This design was run with modified .lib files in place of the original ASAP7 PDK's. Gate delays, capacitances and power were changed (see the excerpt below), so these are not the results of the original ASAP7. The PDK's .lef, .gds and wire RC files are unchanged.

## src/rtl/alu_ctrl_stage_if.sv

```systemverilog
`default_nettype none
// ============================================================================
// Module   : alu_ctrl_stage_if
// Brief    : Decode-side and ALU-side handshake bundle for alu_ctrl_stage.
// Revision : 1.0
// ============================================================================
interface alu_ctrl_stage_if #(
  parameter int DATA_W = 32,
  parameter int OP_W   = 4,
  parameter int CMD_W  = 4
);
  logic              in_valid;
  logic              in_ready;
  logic [OP_W-1:0]   Op_from_control;
  logic [5:0]        fonction;
  logic [DATA_W-1:0] reg1;
  logic [DATA_W-1:0] reg2;
  logic              out_valid;
  logic              out_ready;
  logic [CMD_W-1:0]  ctrl_command;
  logic [DATA_W-1:0] outreg1;
  logic [DATA_W-1:0] outreg2;
  logic              out_illegal;

  // Environment side: issues decode bundles and consumes ALU commands.
  modport master (
    output in_valid, Op_from_control, fonction, reg1, reg2, out_ready,
    input  in_ready, out_valid, ctrl_command, outreg1, outreg2, out_illegal
  );

  // Stage side.
  modport slave (
    input  in_valid, Op_from_control, fonction, reg1, reg2, out_ready,
    output in_ready, out_valid, ctrl_command, outreg1, outreg2, out_illegal
  );
endinterface
`default_nettype wire

```

## src/rtl/alu_ctrl_stage.sv

```systemverilog
`default_nettype none
// ============================================================================
// Module   : alu_ctrl_stage
// Brief    : Decodes opcode/funct into an ALU command and registers it with
//            its operands behind a two-entry (OUT + SKID) valid/ready buffer.
// Revision : 1.0
// ============================================================================
module alu_ctrl_stage #(
  parameter int DATA_W = 32,
  parameter int OP_W   = 4,
  parameter int CMD_W  = 4
) (
  input  logic               clk,
  input  logic               rst_n,
  input  logic               flush,
  alu_ctrl_stage_if.slave    bus
);

  localparam logic [CMD_W-1:0] CMD_ADD = CMD_W'(0);
  localparam logic [CMD_W-1:0] CMD_SUB = CMD_W'(1);
  localparam logic [CMD_W-1:0] CMD_MUL = CMD_W'(2);
  localparam logic [CMD_W-1:0] CMD_AND = CMD_W'(3);
  localparam logic [CMD_W-1:0] CMD_OR  = CMD_W'(4);
  localparam logic [CMD_W-1:0] CMD_XOR = CMD_W'(5);
  localparam logic [CMD_W-1:0] CMD_NOR = CMD_W'(6);
  localparam logic [CMD_W-1:0] CMD_SLT = CMD_W'(7);
  localparam logic [CMD_W-1:0] CMD_SLL = CMD_W'(8);
  localparam logic [CMD_W-1:0] CMD_SRL = CMD_W'(9);

  localparam logic [OP_W-1:0] OPC_ADD   = OP_W'(0);
  localparam logic [OP_W-1:0] OPC_SUB   = OP_W'(1);
  localparam logic [OP_W-1:0] OPC_MUL   = OP_W'(2);
  localparam logic [OP_W-1:0] OPC_AND   = OP_W'(3);
  localparam logic [OP_W-1:0] OPC_OR    = OP_W'(4);
  localparam logic [OP_W-1:0] OPC_RTYPE = OP_W'(5);

  localparam logic [5:0] FN_ADD = 6'h20;
  localparam logic [5:0] FN_SUB = 6'h22;
  localparam logic [5:0] FN_MUL = 6'h18;
  localparam logic [5:0] FN_AND = 6'h24;
  localparam logic [5:0] FN_OR  = 6'h25;
  localparam logic [5:0] FN_XOR = 6'h26;
  localparam logic [5:0] FN_NOR = 6'h27;
  localparam logic [5:0] FN_SLT = 6'h2A;
  localparam logic [5:0] FN_SLL = 6'h00;
  localparam logic [5:0] FN_SRL = 6'h02;

  typedef enum logic [1:0] {
    ST_EMPTY = 2'd0,
    ST_ONE   = 2'd1,
    ST_FULL  = 2'd2
  } state_t;

  typedef struct packed {
    logic [CMD_W-1:0]  cmd;
    logic              illegal;
    logic [DATA_W-1:0] op1;
    logic [DATA_W-1:0] op2;
  } entry_t;

  state_t           state_q, state_d;
  entry_t           out_q, out_d;
  entry_t           skid_q, skid_d;
  entry_t           in_entry;
  logic [CMD_W-1:0] dec_cmd;
  logic             dec_illegal;
  logic             in_ready;
  logic             out_valid;
  logic             accept;
  logic             consume;

  // Unknown opcodes and unknown R-type functs both fall back to ADD, flagged.
  always_comb begin
    dec_cmd     = CMD_ADD;
    dec_illegal = 1'b0;
    case (bus.Op_from_control)
      OPC_ADD:   dec_cmd = CMD_ADD;
      OPC_SUB:   dec_cmd = CMD_SUB;
      OPC_MUL:   dec_cmd = CMD_MUL;
      OPC_AND:   dec_cmd = CMD_AND;
      OPC_OR:    dec_cmd = CMD_OR;
      OPC_RTYPE: begin
        case (bus.fonction)
          FN_ADD:  dec_cmd = CMD_ADD;
          FN_SUB:  dec_cmd = CMD_SUB;
          FN_MUL:  dec_cmd = CMD_MUL;
          FN_AND:  dec_cmd = CMD_AND;
          FN_OR:   dec_cmd = CMD_OR;
          FN_XOR:  dec_cmd = CMD_XOR;
          FN_NOR:  dec_cmd = CMD_NOR;
          FN_SLT:  dec_cmd = CMD_SLT;
          FN_SLL:  dec_cmd = CMD_SLL;
          FN_SRL:  dec_cmd = CMD_SRL;
          default: dec_illegal = 1'b1;
        endcase
      end
      default:   dec_illegal = 1'b1;
    endcase
  end

  always_comb begin
    in_entry.cmd     = dec_cmd;
    in_entry.illegal = dec_illegal;
    in_entry.op1     = bus.reg1;
    in_entry.op2     = bus.reg2;
  end

  // Ready and valid come straight from the state register, so out_ready
  // never reaches in_ready combinationally.
  assign in_ready  = (state_q != ST_FULL);
  assign out_valid = (state_q != ST_EMPTY);
  assign accept    = bus.in_valid & in_ready;
  assign consume   = out_valid & bus.out_ready;

  always_comb begin
    state_d = state_q;
    out_d   = out_q;
    skid_d  = skid_q;
    case (state_q)
      ST_EMPTY: begin
        if (accept) begin
          out_d   = in_entry;
          state_d = ST_ONE;
        end
      end
      ST_ONE: begin
        if (accept && consume) begin
          out_d = in_entry;
        end else if (accept) begin
          skid_d  = in_entry;
          state_d = ST_FULL;
        end else if (consume) begin
          state_d = ST_EMPTY;
        end
      end
      ST_FULL: begin
        // SKID is always the older entry, so it moves up before any new input.
        if (consume) begin
          out_d   = skid_q;
          state_d = ST_ONE;
        end
      end
      default: state_d = ST_EMPTY;
    endcase
    if (flush) begin
      state_d = ST_EMPTY;
    end
  end

  always_ff @(posedge clk or negedge rst_n) begin
    if (!rst_n) begin
      state_q <= ST_EMPTY;
      out_q   <= '0;
      skid_q  <= '0;
    end else begin
      state_q <= state_d;
      out_q   <= out_d;
      skid_q  <= skid_d;
    end
  end

  assign bus.in_ready     = in_ready;
  assign bus.out_valid    = out_valid;
  assign bus.ctrl_command = out_q.cmd;
  assign bus.out_illegal  = out_q.illegal;
  assign bus.outreg1      = out_q.op1;
  assign bus.outreg2      = out_q.op2;

endmodule
`default_nettype wire

```

## src/flat_wrapper.sv

```systemverilog
// flat-port wrapper written by rule: the top's interface ports become plain ports
module alu_ctrl_stage_flat 
#(
  parameter int DATA_W = 32,
  parameter int OP_W   = 4,
  parameter int CMD_W  = 4
)
  (clk, rst_n, flush, bus_in_valid, bus_Op_from_control, bus_fonction, bus_reg1, bus_reg2, bus_out_ready, bus_in_ready, bus_out_valid, bus_ctrl_command, bus_outreg1, bus_outreg2, bus_out_illegal);
  alu_ctrl_stage_if #(.DATA_W(DATA_W), .OP_W(OP_W), .CMD_W(CMD_W)) bus_i ();
  input  logic clk;
  input  logic rst_n;
  input  logic flush;
  input wire logic [$bits(bus_i.in_valid)-1:0] bus_in_valid;
  input wire logic [$bits(bus_i.Op_from_control)-1:0] bus_Op_from_control;
  input wire logic [$bits(bus_i.fonction)-1:0] bus_fonction;
  input wire logic [$bits(bus_i.reg1)-1:0] bus_reg1;
  input wire logic [$bits(bus_i.reg2)-1:0] bus_reg2;
  input wire logic [$bits(bus_i.out_ready)-1:0] bus_out_ready;
  output wire logic [$bits(bus_i.in_ready)-1:0] bus_in_ready;
  output wire logic [$bits(bus_i.out_valid)-1:0] bus_out_valid;
  output wire logic [$bits(bus_i.ctrl_command)-1:0] bus_ctrl_command;
  output wire logic [$bits(bus_i.outreg1)-1:0] bus_outreg1;
  output wire logic [$bits(bus_i.outreg2)-1:0] bus_outreg2;
  output wire logic [$bits(bus_i.out_illegal)-1:0] bus_out_illegal;
  assign bus_i.in_valid = bus_in_valid;
  assign bus_i.Op_from_control = bus_Op_from_control;
  assign bus_i.fonction = bus_fonction;
  assign bus_i.reg1 = bus_reg1;
  assign bus_i.reg2 = bus_reg2;
  assign bus_i.out_ready = bus_out_ready;
  assign bus_in_ready = bus_i.in_ready;
  assign bus_out_valid = bus_i.out_valid;
  assign bus_ctrl_command = bus_i.ctrl_command;
  assign bus_outreg1 = bus_i.outreg1;
  assign bus_outreg2 = bus_i.outreg2;
  assign bus_out_illegal = bus_i.out_illegal;
  alu_ctrl_stage #(.DATA_W(DATA_W), .OP_W(OP_W), .CMD_W(CMD_W)) u_core (.clk(clk), .rst_n(rst_n), .flush(flush), .bus(bus_i));
endmodule
```

## config.mk

```make
export PLATFORM = asap7
export DESIGN_NAME = alu_ctrl_stage_flat
export DESIGN_NICKNAME = d
export VERILOG_FILES = /design/src/rtl/alu_ctrl_stage_if.sv /design/src/rtl/alu_ctrl_stage.sv /design/src/flat_wrapper.sv
export SDC_FILE = /design/constraint.sdc
export NUM_CORES = 1
export LEC_CHECK = 0
export BUFFER_PORTS_ARGS = -buffer_cell BUFx2_ASAP7_75t_R
export CAP_MARGIN = 10
export CORE_MARGIN = 1
export CORE_UTILIZATION = 35
export CORNER = WC
export DETAILED_ROUTE_END_ITERATION = 10
export PLACE_DENSITY = 0.55
export SLEW_MARGIN = 15
export SYNTH_ARGS = -nofsm -noshare
export SYNTH_HDL_FRONTEND = slang
export SYNTH_SLANG_ARGS = --single-unit
export WC_NLDM_LIB_FILES = /design/modified/asap7sc7p5t_AO_RVT_SS_nldm_211120.lib /design/modified/asap7sc7p5t_INVBUF_RVT_SS_nldm_220122.lib /design/modified/asap7sc7p5t_OA_RVT_SS_nldm_211120.lib /design/modified/asap7sc7p5t_SIMPLE_RVT_SS_nldm_211120.lib /design/modified/asap7sc7p5t_SEQ_RVT_SS_nldm_220123.lib
```

## constraint.sdc

```tcl
# times in ps, capacitances in fF
create_clock -name clk -period 700 [get_ports clk]
set_input_delay 35 -clock clk [delete_from_list [all_inputs] [get_ports clk]]
set_output_delay 35 -clock clk [all_outputs]
set_load 2 [all_outputs]
```

## asap7_excerpts/config.mk

```make
# Excerpt of asap7/config.mk
# The design's config.mk overrides what is set with ?=.
export DONT_USE_CELLS          = *x1p*_ASAP7* *xp*_ASAP7*
export DONT_USE_CELLS          += SDF* ICG*
export IO_PLACER_H             ?= M4
export IO_PLACER_V             ?= M5
export PLACE_DENSITY ?= 0.60
export MIN_ROUTING_LAYER       ?= M2
export MIN_CLK_ROUTING_LAYER   ?= M4
export MAX_ROUTING_LAYER       ?= M7
```

## asap7_excerpts/tech.lef

```lef
# Excerpt of asap7/lef/asap7_tech_1x_201209.lef
LAYER M1
  TYPE ROUTING ;
  DIRECTION VERTICAL ;
  PITCH 0.036 ;
  WIDTH 0.018 ;
END M1
LAYER M2
  TYPE ROUTING ;
  DIRECTION HORIZONTAL ;
  WIDTH 0.018 ;
  PITCH 0.045 0.036 ;
END M2
LAYER M3
  TYPE ROUTING ;
  DIRECTION VERTICAL ;
  PITCH 0.036 ;
  WIDTH 0.018 ;
END M3
LAYER M4
  TYPE ROUTING ;
  DIRECTION HORIZONTAL ;
  PITCH 0.048 ;
  WIDTH 0.024 ;
END M4
LAYER M5
  TYPE ROUTING ;
  DIRECTION VERTICAL ;
  PITCH 0.048 ;
  WIDTH 0.024 ;
END M5
LAYER M6
  TYPE ROUTING ;
  DIRECTION HORIZONTAL ;
  PITCH 0.064 ;
  WIDTH 0.032 ;
END M6
LAYER M7
  TYPE ROUTING ;
  DIRECTION VERTICAL ;
  PITCH 0.064 ;
  WIDTH 0.032 ;
  TYPE ROUTING ;
  DIRECTION VERTICAL ;
END M7
# Excerpt of asap7/lef/asap7sc7p5t_28_R_1x_220121a.lef
SITE asap7sc7p5t
  CLASS CORE ;
  SIZE 0.054 BY 0.270 ;
END asap7sc7p5t
```

## asap7_excerpts/setRC.tcl

```tcl
# Excerpt of asap7/setRC.tcl
# Resistance in kohm and capacitance in fF, per um of wire. Final timing uses extracted values instead.
set_layer_rc -layer M2 -resistance 4.62311E-02 -capacitance 1.84542E-01
set_layer_rc -layer M3 -resistance 3.63251E-02 -capacitance 1.53955E-01
set_layer_rc -layer M4 -resistance 2.03083E-02 -capacitance 1.89434E-01
set_layer_rc -layer M5 -resistance 1.93005E-02 -capacitance 1.71593E-01
set_layer_rc -layer M6 -resistance 1.18619E-02 -capacitance 1.76146E-01
set_layer_rc -layer M7 -resistance 1.25311E-02 -capacitance 1.47030E-01
set_wire_rc -signal -resistance 3.23151E-02 -capacitance 1.73323E-01
set_wire_rc -clock -resistance 5.13971E-02 -capacitance 1.44549E-01
```

## asap7_excerpts/modified/cells.lib

```liberty
/* modified .lib (not the original values) */
/* An excerpt, not the whole library; the values are the modified ones that the flow read. Cells:
   for some kinds of gate, the type with the most total area after synthesis (run 1). Some cells of
   the worst setup path after layout (run 1) are included. Some of that path's arcs have their delay
   table, with only the index points near the path's slews and loads. Where several tables fit an
   arc's edges, the slowest sets its delay; tables that set no delay on this path are left out. The
   other tables are samples, cut to their first index points. Units and nominal conditions, the same
   in each file, are given once. Other cells, attributes and tables are omitted. */
/* /design/modified/asap7sc7p5t_AO_RVT_SS_nldm_211120.lib (modified) */
library (asap7sc7p5t_AO_RVT_SS_nldm_211120) {
  delay_model : table_lookup;
  capacitive_load_unit (1,ff);
  leakage_power_unit : "1pW";
  time_unit : "1ps";
  voltage_unit : "1V";
  input_threshold_pct_fall : 50;
  input_threshold_pct_rise : 50;
  nom_voltage : 0.63;
  output_threshold_pct_fall : 50;
  output_threshold_pct_rise : 50;
  slew_lower_threshold_pct_fall : 10;
  slew_lower_threshold_pct_rise : 10;
  slew_upper_threshold_pct_fall : 90;
  slew_upper_threshold_pct_rise : 90;
  lu_table_template (delay_template_7x7_x1) {
    variable_1 : input_net_transition;
    variable_2 : total_output_net_capacitance;
  }
  power_lut_template (power_template_7x7_x1) {
    variable_1 : input_transition_time;
    variable_2 : total_output_net_capacitance;
  }
  cell (AOI21x1_ASAP7_75t_R) {
    area : 0.11664;
    leakage_power () {
      value : 1356.58;
    }
    pin (Y) {
      direction : output;
      function : "(!A1 * !B) + (!A2 * !B)";
      max_capacitance : 23.04;
      timing () {
        related_pin : "A1";
        timing_sense : negative_unate;
        timing_type : combinational;
        cell_rise (delay_template_7x7_x1) {
          index_1 ("5, 10, 20");
          index_2 ("0.36, 0.72, 1.44");
          values ( \
            "10.7196, 12.9074, 17.1199", \
            "11.7777, 13.9815, 18.2549", \
            "13.7802, 16.0916, 20.3875" \
          );
        }
      }
      internal_power () {
        related_pin : "B";
        when : "(!A1 * !A2)";
        rise_power (power_template_7x7_x1) {
          index_1 ("5, 10");
          index_2 ("0.36, 0.72");
          values ( \
            "0.146476, 0.14827", \
            "0.143952, 0.144903" \
          );
        }
      }
    }
    pin (A1) {
      direction : input;
      capacitance : 1.40005;
    }
    pin (A2) {
      direction : input;
      capacitance : 1.20408;
    }
    pin (B) {
      direction : input;
      capacitance : 1.45024;
    }
  }
}
/* /design/modified/asap7sc7p5t_INVBUF_RVT_SS_nldm_220122.lib (modified) */
library (asap7sc7p5t_INVBUF_RVT_SS_nldm_211120) {
  lu_table_template (delay_template_7x7_x1) {
    variable_1 : input_net_transition;
    variable_2 : total_output_net_capacitance;
  }
  cell (BUFx2_ASAP7_75t_R) {
    area : 0.0729;
    leakage_power () {
      value : 829.796;
    }
    pin (Y) {
      direction : output;
      function : "A";
      max_capacitance : 92.16;
    }
    pin (A) {
      direction : input;
      capacitance : 0.67871;
    }
  }
  cell (BUFx5_ASAP7_75t_R) {
    area : 0.11664;
    pin (Y) {
      direction : output;
      function : "A";
      max_capacitance : 184.32;
      timing () {
        related_pin : "A";
        timing_sense : positive_unate;
        timing_type : combinational;
        cell_fall (delay_template_7x7_x1) {
          index_1 ("80, 160, 320");
          index_2 ("11.52, 23.04, 46.08");
          values ( \
            "55.4454, 65.0267, 83.0045", \
            "70.2048, 80.2885, 98.4212", \
            "89.7312, 100.523, 119.09" \
          );
        }
      }
    }
    pin (A) {
      direction : input;
      capacitance : 0.787269;
    }
  }
  cell (INVx1_ASAP7_75t_R) {
    area : 0.04374;
    leakage_power () {
      value : 325.293;
    }
    pin (Y) {
      direction : output;
      function : "!A";
      max_capacitance : 46.08;
      timing () {
        related_pin : "A";
        timing_sense : negative_unate;
        timing_type : combinational;
        cell_rise (delay_template_7x7_x1) {
          index_1 ("5, 10, 20");
          index_2 ("0.72, 1.44");
          values ( \
            "8.44563, 12.4298", \
            "9.94968, 13.9613", \
            "12.9285, 17.0245" \
          );
        }
      }
    }
    pin (A) {
      direction : input;
      capacitance : 0.81606;
    }
  }
}
/* /design/modified/asap7sc7p5t_OA_RVT_SS_nldm_211120.lib (modified) */
library (asap7sc7p5t_OA_RVT_SS_nldm_211120) {
  lu_table_template (delay_template_7x7_x1) {
    variable_1 : input_net_transition;
    variable_2 : total_output_net_capacitance;
  }
  power_lut_template (power_template_7x7_x1) {
    variable_1 : input_transition_time;
    variable_2 : total_output_net_capacitance;
  }
  cell (OA211x2_ASAP7_75t_R) {
    area : 0.11664;
    leakage_power () {
      value : 1773.33;
    }
    pin (Y) {
      direction : output;
      function : "(A1 * B * C) + (A2 * B * C)";
      max_capacitance : 92.16;
      internal_power () {
        related_pin : "C";
        when : "(!A1 * A2 * B)";
        rise_power (power_template_7x7_x1) {
          index_1 ("5, 10, 20");
          index_2 ("1.44, 2.88, 5.76");
          values ( \
            "0.0807542, 0.0828705, 0.0858794", \
            "0.0803746, 0.082497, 0.0855338", \
            "0.0797059, 0.0819969, 0.0849912" \
          );
        }
      }
    }
    pin (A1) {
      direction : input;
      capacitance : 0.642576;
    }
    pin (A2) {
      direction : input;
      capacitance : 0.683592;
    }
    pin (B) {
      direction : input;
      capacitance : 0.518218;
    }
    pin (C) {
      direction : input;
      capacitance : 0.532722;
    }
  }
  cell (OA21x2_ASAP7_75t_R) {
    area : 0.10206;
    pin (Y) {
      direction : output;
      function : "(A1 * B) + (A2 * B)";
      max_capacitance : 92.16;
      timing () {
        related_pin : "B";
        timing_sense : positive_unate;
        timing_type : combinational;
        when : "(A1 * !A2)";
        cell_fall (delay_template_7x7_x1) {
          index_1 ("40, 80");
          index_2 ("1.44, 2.88");
          values ( \
            "30.601, 34.3186", \
            "38.9735, 42.9155" \
          );
        }
      }
    }
    pin (A1) {
      direction : input;
      capacitance : 0.728467;
    }
    pin (A2) {
      direction : input;
      capacitance : 0.770952;
    }
    pin (B) {
      direction : input;
      capacitance : 0.754883;
    }
  }
}
/* /design/modified/asap7sc7p5t_SIMPLE_RVT_SS_nldm_211120.lib (modified) */
library (asap7sc7p5t_SIMPLE_RVT_SS_nldm_211120) {
  lu_table_template (delay_template_7x7_x1) {
    variable_1 : input_net_transition;
    variable_2 : total_output_net_capacitance;
  }
  cell (AND2x2_ASAP7_75t_R) {
    area : 0.08748;
    leakage_power () {
      value : 1174.4;
    }
    pin (Y) {
      direction : output;
      function : "(A * B)";
      max_capacitance : 92.16;
    }
    pin (A) {
      direction : input;
      capacitance : 0.608595;
    }
    pin (B) {
      direction : input;
      capacitance : 0.666928;
    }
  }
  cell (AND2x4_ASAP7_75t_R) {
    area : 0.1458;
    pin (Y) {
      direction : output;
      function : "(A * B)";
      max_capacitance : 184.32;
      timing () {
        related_pin : "A";
        timing_sense : positive_unate;
        timing_type : combinational;
        cell_rise (delay_template_7x7_x1) {
          index_1 ("20, 40, 80");
          index_2 ("5.76, 11.52, 23.04");
          values ( \
            "41.8292, 53.0989, 74.4202", \
            "47.2674, 58.4332, 79.7426", \
            "55.7128, 67.1362, 88.5972" \
          );
        }
      }
    }
    pin (A) {
      direction : input;
      capacitance : 1.29583;
    }
    pin (B) {
      direction : input;
      capacitance : 1.24423;
    }
  }
  cell (NAND2x1_ASAP7_75t_R) {
    area : 0.08748;
    leakage_power () {
      value : 795.522;
    }
    pin (Y) {
      direction : output;
      function : "(!A) + (!B)";
      max_capacitance : 46.08;
      timing () {
        related_pin : "A";
        timing_sense : negative_unate;
        timing_type : combinational;
        cell_rise (delay_template_7x7_x1) {
          index_1 ("5, 10");
          index_2 ("0.72, 1.44, 2.88");
          values ( \
            "13.1337, 17.2982, 25.4518", \
            "14.5763, 18.7766, 26.964" \
          );
        }
      }
    }
    pin (A) {
      direction : input;
      capacitance : 0.934148;
    }
    pin (B) {
      direction : input;
      capacitance : 0.933688;
    }
  }
  cell (NOR2x1_ASAP7_75t_R) {
    area : 0.08748;
    leakage_power () {
      value : 662.74;
    }
    pin (Y) {
      direction : output;
      function : "(!A * !B)";
      max_capacitance : 46.08;
      timing () {
        related_pin : "A";
        timing_sense : negative_unate;
        timing_type : combinational;
        cell_rise (delay_template_7x7_x1) {
          index_1 ("5, 10");
          index_2 ("0.72, 1.44, 2.88");
          values ( \
            "10.4585, 13.9461, 20.8451", \
            "11.6826, 15.196, 22.1234" \
          );
        }
      }
    }
    pin (A) {
      direction : input;
      capacitance : 1.13765;
    }
    pin (B) {
      direction : input;
      capacitance : 1.15634;
    }
  }
  cell (OR3x1_ASAP7_75t_R) {
    area : 0.08748;
    leakage_power () {
      value : 721.044;
    }
    pin (Y) {
      direction : output;
      function : "(A) + (B) + (C)";
      max_capacitance : 46.08;
      timing () {
        related_pin : "C";
        timing_sense : positive_unate;
        timing_type : combinational;
        cell_fall (delay_template_7x7_x1) {
          index_1 ("10, 20");
          index_2 ("0.72, 1.44");
          values ( \
            "47.8259, 53.7977", \
            "49.993, 55.9557" \
          );
        }
      }
    }
    pin (A) {
      direction : input;
      capacitance : 0.790818;
    }
    pin (B) {
      direction : input;
      capacitance : 0.7357;
    }
    pin (C) {
      direction : input;
      capacitance : 0.736451;
    }
  }
  cell (TIEHIx1_ASAP7_75t_R) {
    area : 0.04374;
    leakage_power () {
      value : 0.552975;
    }
    pin (H) {
      direction : output;
      function : "1";
    }
  }
  cell (XNOR2x2_ASAP7_75t_R) {
    area : 0.16038;
    leakage_power () {
      value : 2558.37;
    }
    pin (Y) {
      direction : output;
      function : "(A * B) + (!A * !B)";
      max_capacitance : 92.16;
      timing () {
        related_pin : "A";
        timing_sense : positive_unate;
        timing_type : combinational;
        when : "B";
        cell_rise (delay_template_7x7_x1) {
          index_1 ("5, 10, 20");
          index_2 ("1.44, 2.88, 5.76");
          values ( \
            "26.103, 30.9203, 39.2438", \
            "27.1863, 32.0053, 40.3296", \
            "29.3214, 34.1315, 42.4584" \
          );
        }
      }
    }
    pin (A) {
      direction : input;
      capacitance : 1.27209;
    }
    pin (B) {
      direction : input;
      capacitance : 1.2109;
    }
  }
}
/* /design/modified/asap7sc7p5t_SEQ_RVT_SS_nldm_220123.lib (modified) */
library (asap7sc7p5t_SEQ_RVT_SS_nldm_220123) {
  lu_table_template (delay_template_7x7) {
    variable_1 : input_net_transition;
    variable_2 : total_output_net_capacitance;
  }
  power_lut_template (passive_power_template_7x1) {
    variable_1 : input_transition_time;
  }
  cell (DFFASRHQNx1_ASAP7_75t_R) {
    area : 0.37908;
    leakage_power () {
      value : 1882.06;
    }
    pin (QN) {
      direction : output;
      function : "IQN";
      max_capacitance : 46.08;
      timing () {
        related_pin : "CLK";
        timing_sense : non_unate;
        timing_type : rising_edge;
        cell_fall (delay_template_7x7) {
          index_1 ("20, 40");
          index_2 ("1.44, 2.88, 5.76, 11.52");
          values ( \
            "108.562, 124.754, 148.175, 185.432", \
            "116.433, 132.636, 156.041, 193.338" \
          );
        }
      }
    }
    pin (CLK) {
      direction : input;
      capacitance : 0.546817;
      internal_power () {
        when : "(!D * !RESETN * !SETN * !QN)";
        rise_power (passive_power_template_7x1) {
          index_1 ("5, 10, 20");
          values ( \
            "0.106134, 0.105348, 0.104103" \
          );
        }
      }
    }
    pin (D) {
      direction : input;
      capacitance : 0.665042;
    }
    pin (RESETN) {
      direction : input;
      capacitance : 0.887072;
    }
    pin (SETN) {
      direction : input;
      capacitance : 1.29328;
    }
    ff (IQN,IQNN) {
      clear : "!SETN";
      clocked_on : "CLK";
      next_state : "!D";
      preset : "!RESETN";
    }
  }
}
```

# results with the modified .lib
## Use of the excerpt's cells after synthesis (run 1)

Cells by type:

| cell | count | total area (um^2) |
|---|---|---|
| DFFASRHQNx1 | 140 | 53.071 |
| OA211x2 | 70 | 8.165 |
| AOI21x1 | 69 | 8.048 |
| NAND2x1 | 72 | 6.299 |
| NOR2x1 | 70 | 6.124 |
| INVx1 | 79 | 3.455 |
| BUFx2 | 30 | 2.187 |
| AND2x2 | 7 | 0.612 |
| OR3x1 | 6 | 0.525 |
| OA21x2 | 3 | 0.306 |
| XNOR2x2 | 1 | 0.160 |
| AND2x4 | 1 | 0.146 |
| TIEHIx1 | 1 | 0.044 |
| types not in the excerpt (23) | 110 | 11.168 |
| total | 659 | 100.310 |

## Slew, load and delay along the final worst setup path (run 1)

With extracted wires. A load is pins plus wire; the timer also models wire resistance, so a delay can differ from the table's value at that load.

- Path kind: reg2reg
- Clock arrival at the launching flip-flop: 107.4 ps

Arc by arc:

| cell | timing arc | edge in and out | wire delay to the input (ps) | input transition (ps) | fanout | load (fF) | cell delay (ps) |
|---|---|---|---|---|---|---|---|
| DFFASRHQNx1 | CLK to QN | rise to fall | 0.0 | 23.5 | 2 | 4.65 | 140.4 |
| INVx5 | A to Y | fall to rise | 0.2 | 91.6 | 4 | 4.24 | 24.0 |
| AND2x4 | A to Y | rise to rise | 0.3 | 30.5 | 6 | 8.65 | 49.6 |
| INVx5 | A to Y | rise to fall | 1.6 | 45.9 | 63 | 60.43 | 40.1 |
| BUFx5 | A to Y | fall to fall | 1.1 | 129.8 | 28 | 26.86 | 74.6 |
| OA21x2 | B to Y | fall to fall | 2.1 | 58.1 | 1 | 1.05 | 33.3 |
| OR3x1 | C to Y | fall to fall | 0.1 | 13.1 | 1 | 0.82 | 49.3 |
| BUFx2 | A to Y | fall to fall | 0.1 | 21.2 | 1 | 0.97 | 24.8 |
| INVx1 | A to Y | fall to rise | 0.1 | 9.8 | 1 | 0.73 | 9.9 |
| BUFx2 | A to Y | rise to rise | 0.1 | 12.3 | 1 | 0.78 | 19.3 |

- Arrival: 578.5 ps
- Data required time: 777.3 ps
- Setup slack: 198.8 ps

# results with the modified .lib
==> results of run 1 <==
-- metal layers --
metal / vias to the layer above / track usage, % / part of all wire [%]
M1: 3035 / - / -
M2: 4334 / 17.09 / 40
M3: 365 / 15.17 / 49
M4: 94 / 2.172 / 7.1
M5: 0 / 2.589 / 4.2
M6: 0 / 0 / 0
M7: - / 0 / 0
-- repair_timing --
| item | CTS | global route |
|---|---|---|
| endpoints found under the hold margin | 201 | 0 |
| hold buffers | 213 | 0 |
| endpoints found under the setup margin | 0 | 0 |
| setup buffers | 0 | 0 |
-- critical path, cell delays in order (launching register included) --
cell	delay, ps
DFFASRHQNx1	140
INVx5	24
AND2x4	50
INVx5	40
BUFx5	75
OA21x2	33
OR3x1	49
BUFx2	25
INVx1	10
BUFx2	19
-- flip-flops by register name, summed over array words and instances, names as in the netlist --
name and cells:
u_core.bus.ctrl_command 4, u_core.bus.outreg2 32, u_core.skid_q 69, u_core.bus.outreg1 32
u_core.bus.out_illegal 1, u_core.state_q 2
-- cell usage in the layout (no fill, tap or decap), drive strengths merged --
| master | n |
|---|---|
| BUF | 401 |
| DFFASRHQN | 140 |
| TIEHI | 140 |
| INV | 90 |
| NAND2 | 72 |
| AO21 | 71 |
| OA211 | 70 |
| NOR2 | 70 |
| AOI21 | 69 |
| AND2 | 8 |
| OR3 | 6 |
| AND3 | 4 |
| OR4 | 3 |
| OA21 | 3 |
| AND5 | 2 |
| OAI21 | 2 |
| AO221 | 2 |
| AO32 | 1 |
| XNOR2 | 1 |
| OR5 | 1 |
| AOI211 | 1 |
| NAND3 | 1 |
| OAI22 | 1 |
| AOI22 | 1 |
| AND4 | 1 |
| OR2 | 1 |
| OA22 | 1 |
| CKINVDC | 1 |
-- synthesized netlist by cell type (2+ instances only) --
| master | number | area [um2] |
|---|---|---|
| AND3x1 | 4 | 0.3499 |
| NOR2x1 | 70 | 6.124 |
| INVx1 | 79 | 3.455 |
| BUFx6f | 4 | 0.5832 |
| OR3x1 | 6 | 0.5249 |
| AND2x2 | 7 | 0.6124 |
| NAND2x1 | 72 | 6.299 |
| BUFx2 | 30 | 2.187 |
| OR4x1 | 3 | 0.3062 |
| BUFx4f | 2 | 0.2333 |
| AND5x1 | 2 | 0.2333 |
| AO21x1 | 70 | 6.124 |
| BUFx3 | 6 | 0.5249 |
| OA211x2 | 70 | 8.165 |
| BUFx12f | 3 | 0.7873 |
| AOI21x1 | 69 | 8.048 |
| OAI21x1 | 2 | 0.2333 |
| OA21x2 | 3 | 0.3062 |
| DFFASRHQNx1 | 140 | 53.07 |
-- logic make-up (layout without fill, tap and decap cells) --
kind of cell    after synthesis  count (layout)
other cells                   1             140
compound gates              222             222
buf+inv                     126             492
flops                       140             140
simple gates                169             169
xor+xnor                      1               1
-- area by class of cell --
cell class / instances / area [um2]
Clock buffer: 22 / 4.418
Clock inverter: 10 / 1.196
Fill cell: 1565 / 143.2
Inverter: 81 / 3.660
Multi-Input combinational cell: 392 / 39.23
Sequential cell: 140 / 53.07
Tap cell: 124 / 3.616
Tie cell: 140 / 6.124
Timing Repair Buffer: 379 / 28.43
-- path summary, 6_finish.rpt --
check                                       start                endpoint  slack, ps  cells past startpoint
worst min-delay path                        rst_n  u_core.bus.outreg1[26]         -8                      5
worst max register to register  u_core.state_q[1]       u_core.state_q[1]        199                      9
min in group clk                  bus_fonction[5]       u_core.skid_q[68]          3                      5
max in group asynchronous                   rst_n       u_core.skid_q[36]        607                      5
worst max-delay path            u_core.state_q[1]       u_core.state_q[1]        199                      9
worst min register to register  u_core.skid_q[68]       u_core.skid_q[68]         94                      1
-- power by group --
group / internal [uW] / switching [uW] / total (uW)
clock: 55.1 / 101 / 156
sequential: 108 / 35.1 / 143
combinational: 52.2 / 84.9 / 138
-- stage by stage --
| step | instance area (um2) | hold slack, ps |
|---|---|---|
| after floorplan | 106.4 | 2.797 |
| after global placement | 118.3 | 44.72 |
| after detailed placement | 118.3 | 44.52 |
| after CTS | 139.6 | 0.4117 |
| after global routing | 139.7 | 0.7879 |
| final | 139.7 | -7.833 |
==> run summary, run 1 <==
Fmax = 1.995 GHz
Worst Tran Pin Value = 220.2 ps
Grt ovf = 0
Detailed Route Iter0 Violations = 160
Worst hold margin = -7.833 ps
Maximum VDD drop = 1.331 mV
Average cell area after synthesis = 0.1522 um2
Vias/cell = 6.078
Clock-pin slew on the worst setup and hold paths = 23 ps
GRT Util Overall = 7.550%
Die Y = 18.93 um
Compound-gate portion of the synthesized area = 23.94%
Die W = 18.93 um
Die area = 358.3 um2
First-pass GRT wire length = 3573 um
Setup ws final = 198.8 ps
Hold Path Class = in2async
Area Overhead vs Synth = 39.32%
Outcome = finished with violations
Critical Path Source Type = flop
Initial Utilization = 35.45%
Max Cap Viol = 0
Total number of H-tree levels = 4
Seq/Total Area, Yosys = 52.91%
TritonCTS Sinks = 140
Via count = 7,828
Post-synthesis xor/xnor area fraction = 0.1599%
DRT antenna net count = 0
Largest net degree at the start of global routing = 77
M3 wire len = 1061 um
Yosys reg bits = 140
Worst rel slew slack = 31.18%
WL final = 2165 um
IO Pins = 150
CP Max Fanout = 63
Final core occ = 49.39%
Main combinational cell family by area after synthesis = compound AO/OA/AOI/OAI gates
Failing checks = hold timing
Final Critical Period = 501.2 ps
CTS tree = done
Cell Rows = 62
DR WL/cell = 1.681 um
Post-synth ARST share = 100.0%
Final Hold Vio Count = 3
Share of cells above drive strength 1 = 42.87%
Pre-CTS setup slack = 197.1 ps
CORE AREA = 282.9 um2
Setup TNS = 0 ps
Worst clock skew = 9.014 ps
Synth cell types = 36
Final std cells w/o fill = 1,288
DR pass1 iterations = 3
Clk root buf = BUFx4
Arrival time worst endpoint = 579 ps
RSZ-0062 raised after global routing = no
Gate Count Post-Synth = 659
Total Power = 436.9 uW
Cell Area, Synth = 100.3 um2
Leakage Power = 0.6840 uW
WP data required = 777 ps
Placed Cells = 1,041
Top_reg_cell synth = DFFASRHQNx1
Tcrit/Tclk final = 71.60%
Drt drc = 0
CTS Buf Count = 17
Count of input and output buffers = 149
Final net count = 1,230
P per Cell Area = 3127 nW/um2
Critical path endpoint category = flop
Adder-Cell Fraction of Synth Area = 0%
Worst Setup Path Type = reg2reg
M4 wire len = 154 um
Final Max Tran Viols = 0
Clk buf depth = 2
N_diodes = 0
Worst-skew pair later-pin latency = 107 ps
Post-DP HPWL = 1367 um
Routability cong. = 0.5164
Setup Viol. Count Final = 0
Post-synthesis simple-gate area fraction = 15.01%
Yosys warns = 1
Wl on M2 = 858 um
Vias in the first global route = 7,713
No activity file was read; power rests on OpenSTA's default activity.
==> run 2: changes to the inputs <==
Clock period 700 ps to 492 ps, I/O delays scaled along.
# results with the modified .lib
==> run summary, run 2 (synthesis results as in run 1) <==
Final Max Tran Viols = 0
Worst Setup Path Type = reg2reg
R2r startpoint = u_core.state_q[0]
Worst Tran Pin Value = 212.9 ps
Most flop-heavy register = u_core.skid_q
Drt drc = 0
RSZ-0062 raised after global routing = no
Total number of H-tree levels = 4
Slowest stage delay, CP = 135 ps
Fill cell count = 1,574
Maximum VDD drop = 1.748 mV
Most common cell after layout, fill and taps aside = BUFx2
Final Critical Period = 476.3 ps
Critical path endpoint category = flop
Via count = 7,963
Clk root buf = BUFx4
Grt M3 use = 14.49%
WP data required = 560 ps
Depth of the worst register-to-register path = 6
Vias in the first global route = 7,566
Largest net degree at the start of global routing = 98
N_diodes = 0
Leakage Power = 0.7201 uW
CP cell instances = BUFx2 -> NOR2x1 -> AND3x2 -> BUFx24 -> AO21x1 -> BUFx2
P per Cell Area = 4238 nW/um2
M2 GRT Util = 17.54%
Fmax = 2.100 GHz
Multi-input gate area = 39.25 um2
Worst hold path cell count = 5
CP Max Fanout = 62
Outcome = finished clean
Most numerous cell on the critical path = BUFx2
Grt ovf = 0
WL final = 2184 um
Total Power = 611.4 uW
M4 Track Usage GR = 2.487%
DR pass1 iterations = 4
CTS Buf Count = 17
Tcrit/Tclk final = 96.80%
Detailed Route Iter0 Violations = 195
Routability cong. = 0.5095
Clk buf depth = 2
Critical Path Source Type = flop
Die area = 358.3 um2
DR WL/cell = 1.625 um
DRT antenna net count = 0
Count of input and output buffers = 149
Worst clock skew = 7.682 ps
Final net count = 1,287
Cell Rows = 62
Worst-skew pair later-pin latency = 106 ps
TritonCTS Sinks = 140
Most frequent cells in the layout = BUFx2 (423), DFFASRHQNx1 (140), TIEHIx1 (140), INVx1 (79), NAND2x1 (72)
Post-DP HPWL = 1373 um
Crit-path slowest cell = DFFASRHQNx1
Area Overhead vs Synth = 43.82%
Share of cells above drive strength 1 = 45.57%
Setup TNS = 0 ps
Reg2Reg Capture Point = u_core.skid_q[20]
Flop-to-flop setup slack = 16 ps
IO Pins = 150
GRT Util Overall = 7.554%
Hold Path Class = in2reg
CTS tree = done
Final Hold Vio Count = 0
Die Y = 18.93 um
Vias/cell = 5.925
CORE AREA = 282.9 um2
Die W = 18.93 um
Reg area = 53.07 um2
Max reg flops = 69
Max Cap Viol = 0
Hold Startpoint = bus_reg2[7]
Busiest grt layer = M2
First-pass GRT wire length = 3571 um
Clock-pin slew on the worst setup and hold paths = 21 ps
Worst hold margin = 2.501 ps
Arrival time worst endpoint = 544 ps
Worst rel slew slack = 33.46%
Setup Viol. Count Final = 0
Initial Utilization = 35.45%
Hold Path End = u_core.skid_q[7]
run 2: critical path: cells and delay by family, from the launching register on:
kind                   cells  cell delay (ps)
flip-flops                 1              135
buffers and inverters      3              115
AO/OA/AOI/OAI              1               46
AND/OR/NAND/NOR            2               94
run 2: routing by layer:
metal	up-vias	wire [um]
M1	3148	-
M2	4362	908
M3	356	1033
M4	97	152
M5	0	91
M6	0	0
M7	-	0
run 2: worst max path at each step:
stage	startpoint	end	slack, ps	depth (start not counted)
global placement	u_core.state_q[1]	u_core.bus.ctrl_command[0]	44	6
floorplan	u_core.state_q[1]	u_core.bus.outreg2[18]	82	7
detailed placement	u_core.state_q[0]	u_core.skid_q[20]	39	5
CTS	u_core.state_q[1]	bus_in_ready	2	5
global route	u_core.state_q[1]	u_core.bus.outreg2[31]	14	7
finish	u_core.state_q[0]	u_core.skid_q[20]	16	6
run 2: area by class of cell:
cell class / count / share of cell area [%]
Clock buffer: 23 / 3.244
Timing Repair Buffer: 436 / 23.09
Tap cell: 124 / 2.506
Sequential cell: 140 / 36.79
Tie cell: 140 / 4.245
Clock inverter: 8 / 0.3840
Multi-Input combinational cell: 392 / 27.21
Inverter: 81 / 2.537
run 2: stage by stage:
step                      setup WS [ps]  cell area (um2)  utilization, %  cells
final                             15.73            144.3           50.99   1344
after global routing              13.50            144.3           50.99   1344
after CTS                         2.431            140.0           49.50   1286
after detailed placement          38.98            119.0           42.07   1040
after global placement            44.44            119.0           42.07   1040
after floorplan                   82.35            106.4               -    798
run 2: report_power, final:
| group | total (uW) | internal (uW) | switching (uW) |
|---|---|---|---|
| clock network | 208 | 78.2 | 130 |
| registers | 203 | 154 | 49.6 |
| logic | 200 | 76.9 | 123 |
| total | 611 | 309 | 302 |
run 2: timing repair:
item,CTS,global route
endpoints found under the hold margin,180,54
setup buffers,0,0
hold buffers,215,59
setup endpoints to repair,0,7
==> run 3: changes to the inputs <==
Settings changed: CTS_BUF_LIST set to BUFx16f_ASAP7_75t_R, PLACE_DENSITY 0.55 to unset.
# results with the modified .lib
==> run summary, run 3 (synthesis results as in run 1) <==
Fmax = 2.141 GHz
First-pass GRT wire length = 3496 um
Die Y = 18.93 um
Most frequent cells in the layout = BUFx2 (286), DFFASRHQNx1 (140), TIEHIx1 (140), INVx1 (80), NAND2x1 (72)
Setup Viol. Count Final = 0
CP Max Fanout = 30
Reg2Reg Capture Point = u_core.bus.outreg2[4]
WP data required = 523 ps
Count of input and output buffers = 149
Placed Area = 119.9 um2
DR WL/cell = 1.743 um
Hold Path Class = in2async
R2r startpoint = u_core.state_q[1]
Busiest grt layer = M2
Final core occ = 48.41%
Depth of the worst register-to-register path = 5
Routability cong. = 0.5153
Outcome = finished with violations
Clock-pin slew on the worst setup and hold paths = 15 ps
GRT Util Overall = 7.418%
Area Overhead vs Synth = 36.54%
Die area = 358.3 um2
IO Pins = 150
Finished Cell Area = 137.0 um2
Max reg flops = 69
CTS Buf Count = 17
Flop-to-flop setup slack = 25 ps
Setup TNS = 0 ps
Failing checks = hold timing
Final Critical Period = 467.1 ps
WL final = 2119 um
Detailed Route Iter0 Violations = 168
Via count = 7,559
Final Max Tran Viols = 0
Worst Setup Path Type = reg2reg
Critical path endpoint category = flop
Largest net degree at the start of global routing = 120
Worst rel slew slack = 22.24%
Final Hold Vio Count = 4
DR pass1 iterations = 4
Worst-skew pair later-pin latency = 72 ps
Leakage Power = 0.6833 uW
M4 Track Usage GR = 2.378%
Vias/cell = 6.216
Clk buf depth = 2
Die W = 18.93 um
Maximum VDD drop = 3.476 mV
Final std cells w/o fill = 1,216
Cell Rows = 62
Share of cells above drive strength 1 = 39.01%
Post-DP HPWL = 1438 um
Grt ovf = 0
Max Cap Viol = 0
Drt drc = 0
Arrival time worst endpoint = 498 ps
N_diodes = 0
Final net count = 1,158
Cts repair resizes = 0
M2 GRT Util = 17.97%
Grt M3 use = 13.72%
Critical Path Source Type = flop
P per Cell Area = 4720 nW/um2
Initial Utilization = 35.45%
Worst Tran Pin Value = 248.8 ps
RSZ-0062 raised after global routing = no
Worst clock skew = 7.526 ps
Most flop-heavy register = u_core.skid_q
CORE AREA = 282.9 um2
DRT antenna net count = 0
Worst hold margin = -3.394 ps
Tcrit/Tclk final = 94.93%
Total number of H-tree levels = 4
Fill cell count = 1,462
Vias in the first global route = 7,128
Placed Cells = 1,053
Most common cell after layout, fill and taps aside = BUFx2
TritonCTS Sinks = 140
Clk root buf = BUFx16f
CTS tree = done
==> run 3: cell count changes in the layout (fill, tap and decap cells not counted), moves of 2 or more <==
| cell | change |
|---|---|
| BUFx2 | -137 |
| BUFx3 | +4 |
| BUFx6f | +6 |
| INVx4 | +2 |
| BUFx8 | -4 |
| BUFx10 | -15 |
| INVx2 | -2 |
| BUFx12f | -3 |
| INVx3 | +2 |
| BUFx16f | +21 |
| BUFx24 | -2 |
==> run 3: worst max-delay path, cell delays in order, from the launching register on <==
cell and delay (ps):
DFFASRHQNx1 149, OA211x2 80, AO21x2 63, BUFx6f 39
OA211x2 60, AOI21x1 17
==> run 3: area by class of cell <==
type | instances | area, um2 | share of cell area, %
timing repair buffer | 307 | 23.71 | 17.31
tie | 140 | 6.124 | 4.471
sequential | 140 | 53.07 | 38.75
inverter | 81 | 3.660 | 2.672
multi-input combinational | 392 | 39.23 | 28.65
tap | 124 | 3.616 | 2.640
clock inverter | 11 | 0.8165 | 0.5961
clock buffer | 21 | 6.736 | 4.918
==> run 3: worst max path at each step <==
stage,startpoint,to,slack (ps),cells past startpoint
after floorplan,u_core.state_q[1],u_core.bus.outreg2[18],82,7
after detailed placement,u_core.state_q[1],u_core.bus.outreg1[22],36,5
after CTS,u_core.state_q[1],u_core.bus.outreg1[22],31,5
final,u_core.state_q[1],u_core.bus.outreg2[4],25,5
after global placement,u_core.state_q[1],u_core.bus.outreg2[8],37,5
after global routing,u_core.state_q[1],u_core.bus.outreg2[5],15,5
==> run 3: layer usage <==
layer,wire (um),share of wire (%)
M2,887,42
M3,977,46
M4,167,7.9
M5,87,4.1
M6,0,0
M7,0,0
==> run 3: stage by stage <==
stage               power, uW  worst slack (ps)  hold slack, ps
floorplan               321.4             82.35          -7.603
CTS                     653.0             30.52         0.03750
global placement        367.3             37.09           25.06
detailed placement      368.7             35.54           25.07
global route            677.5             15.43          0.2486
finish                  646.5             24.92          -3.394
==> run 3: what timing repair did <==
action | 4_1_cts | 5_1_grt
hold buffers | 131 | 0
setup endpoints to repair | 0 | 0
endpoints found under the hold margin | 113 | 0
setup buffers | 0 | 0
==> run 3: power by group <==
group	switching (uW)	leakage, uW	internal, uW
sequential	49.5	0.163	154
clock	152	0.0709	118
combinational	111	0.449	61.5
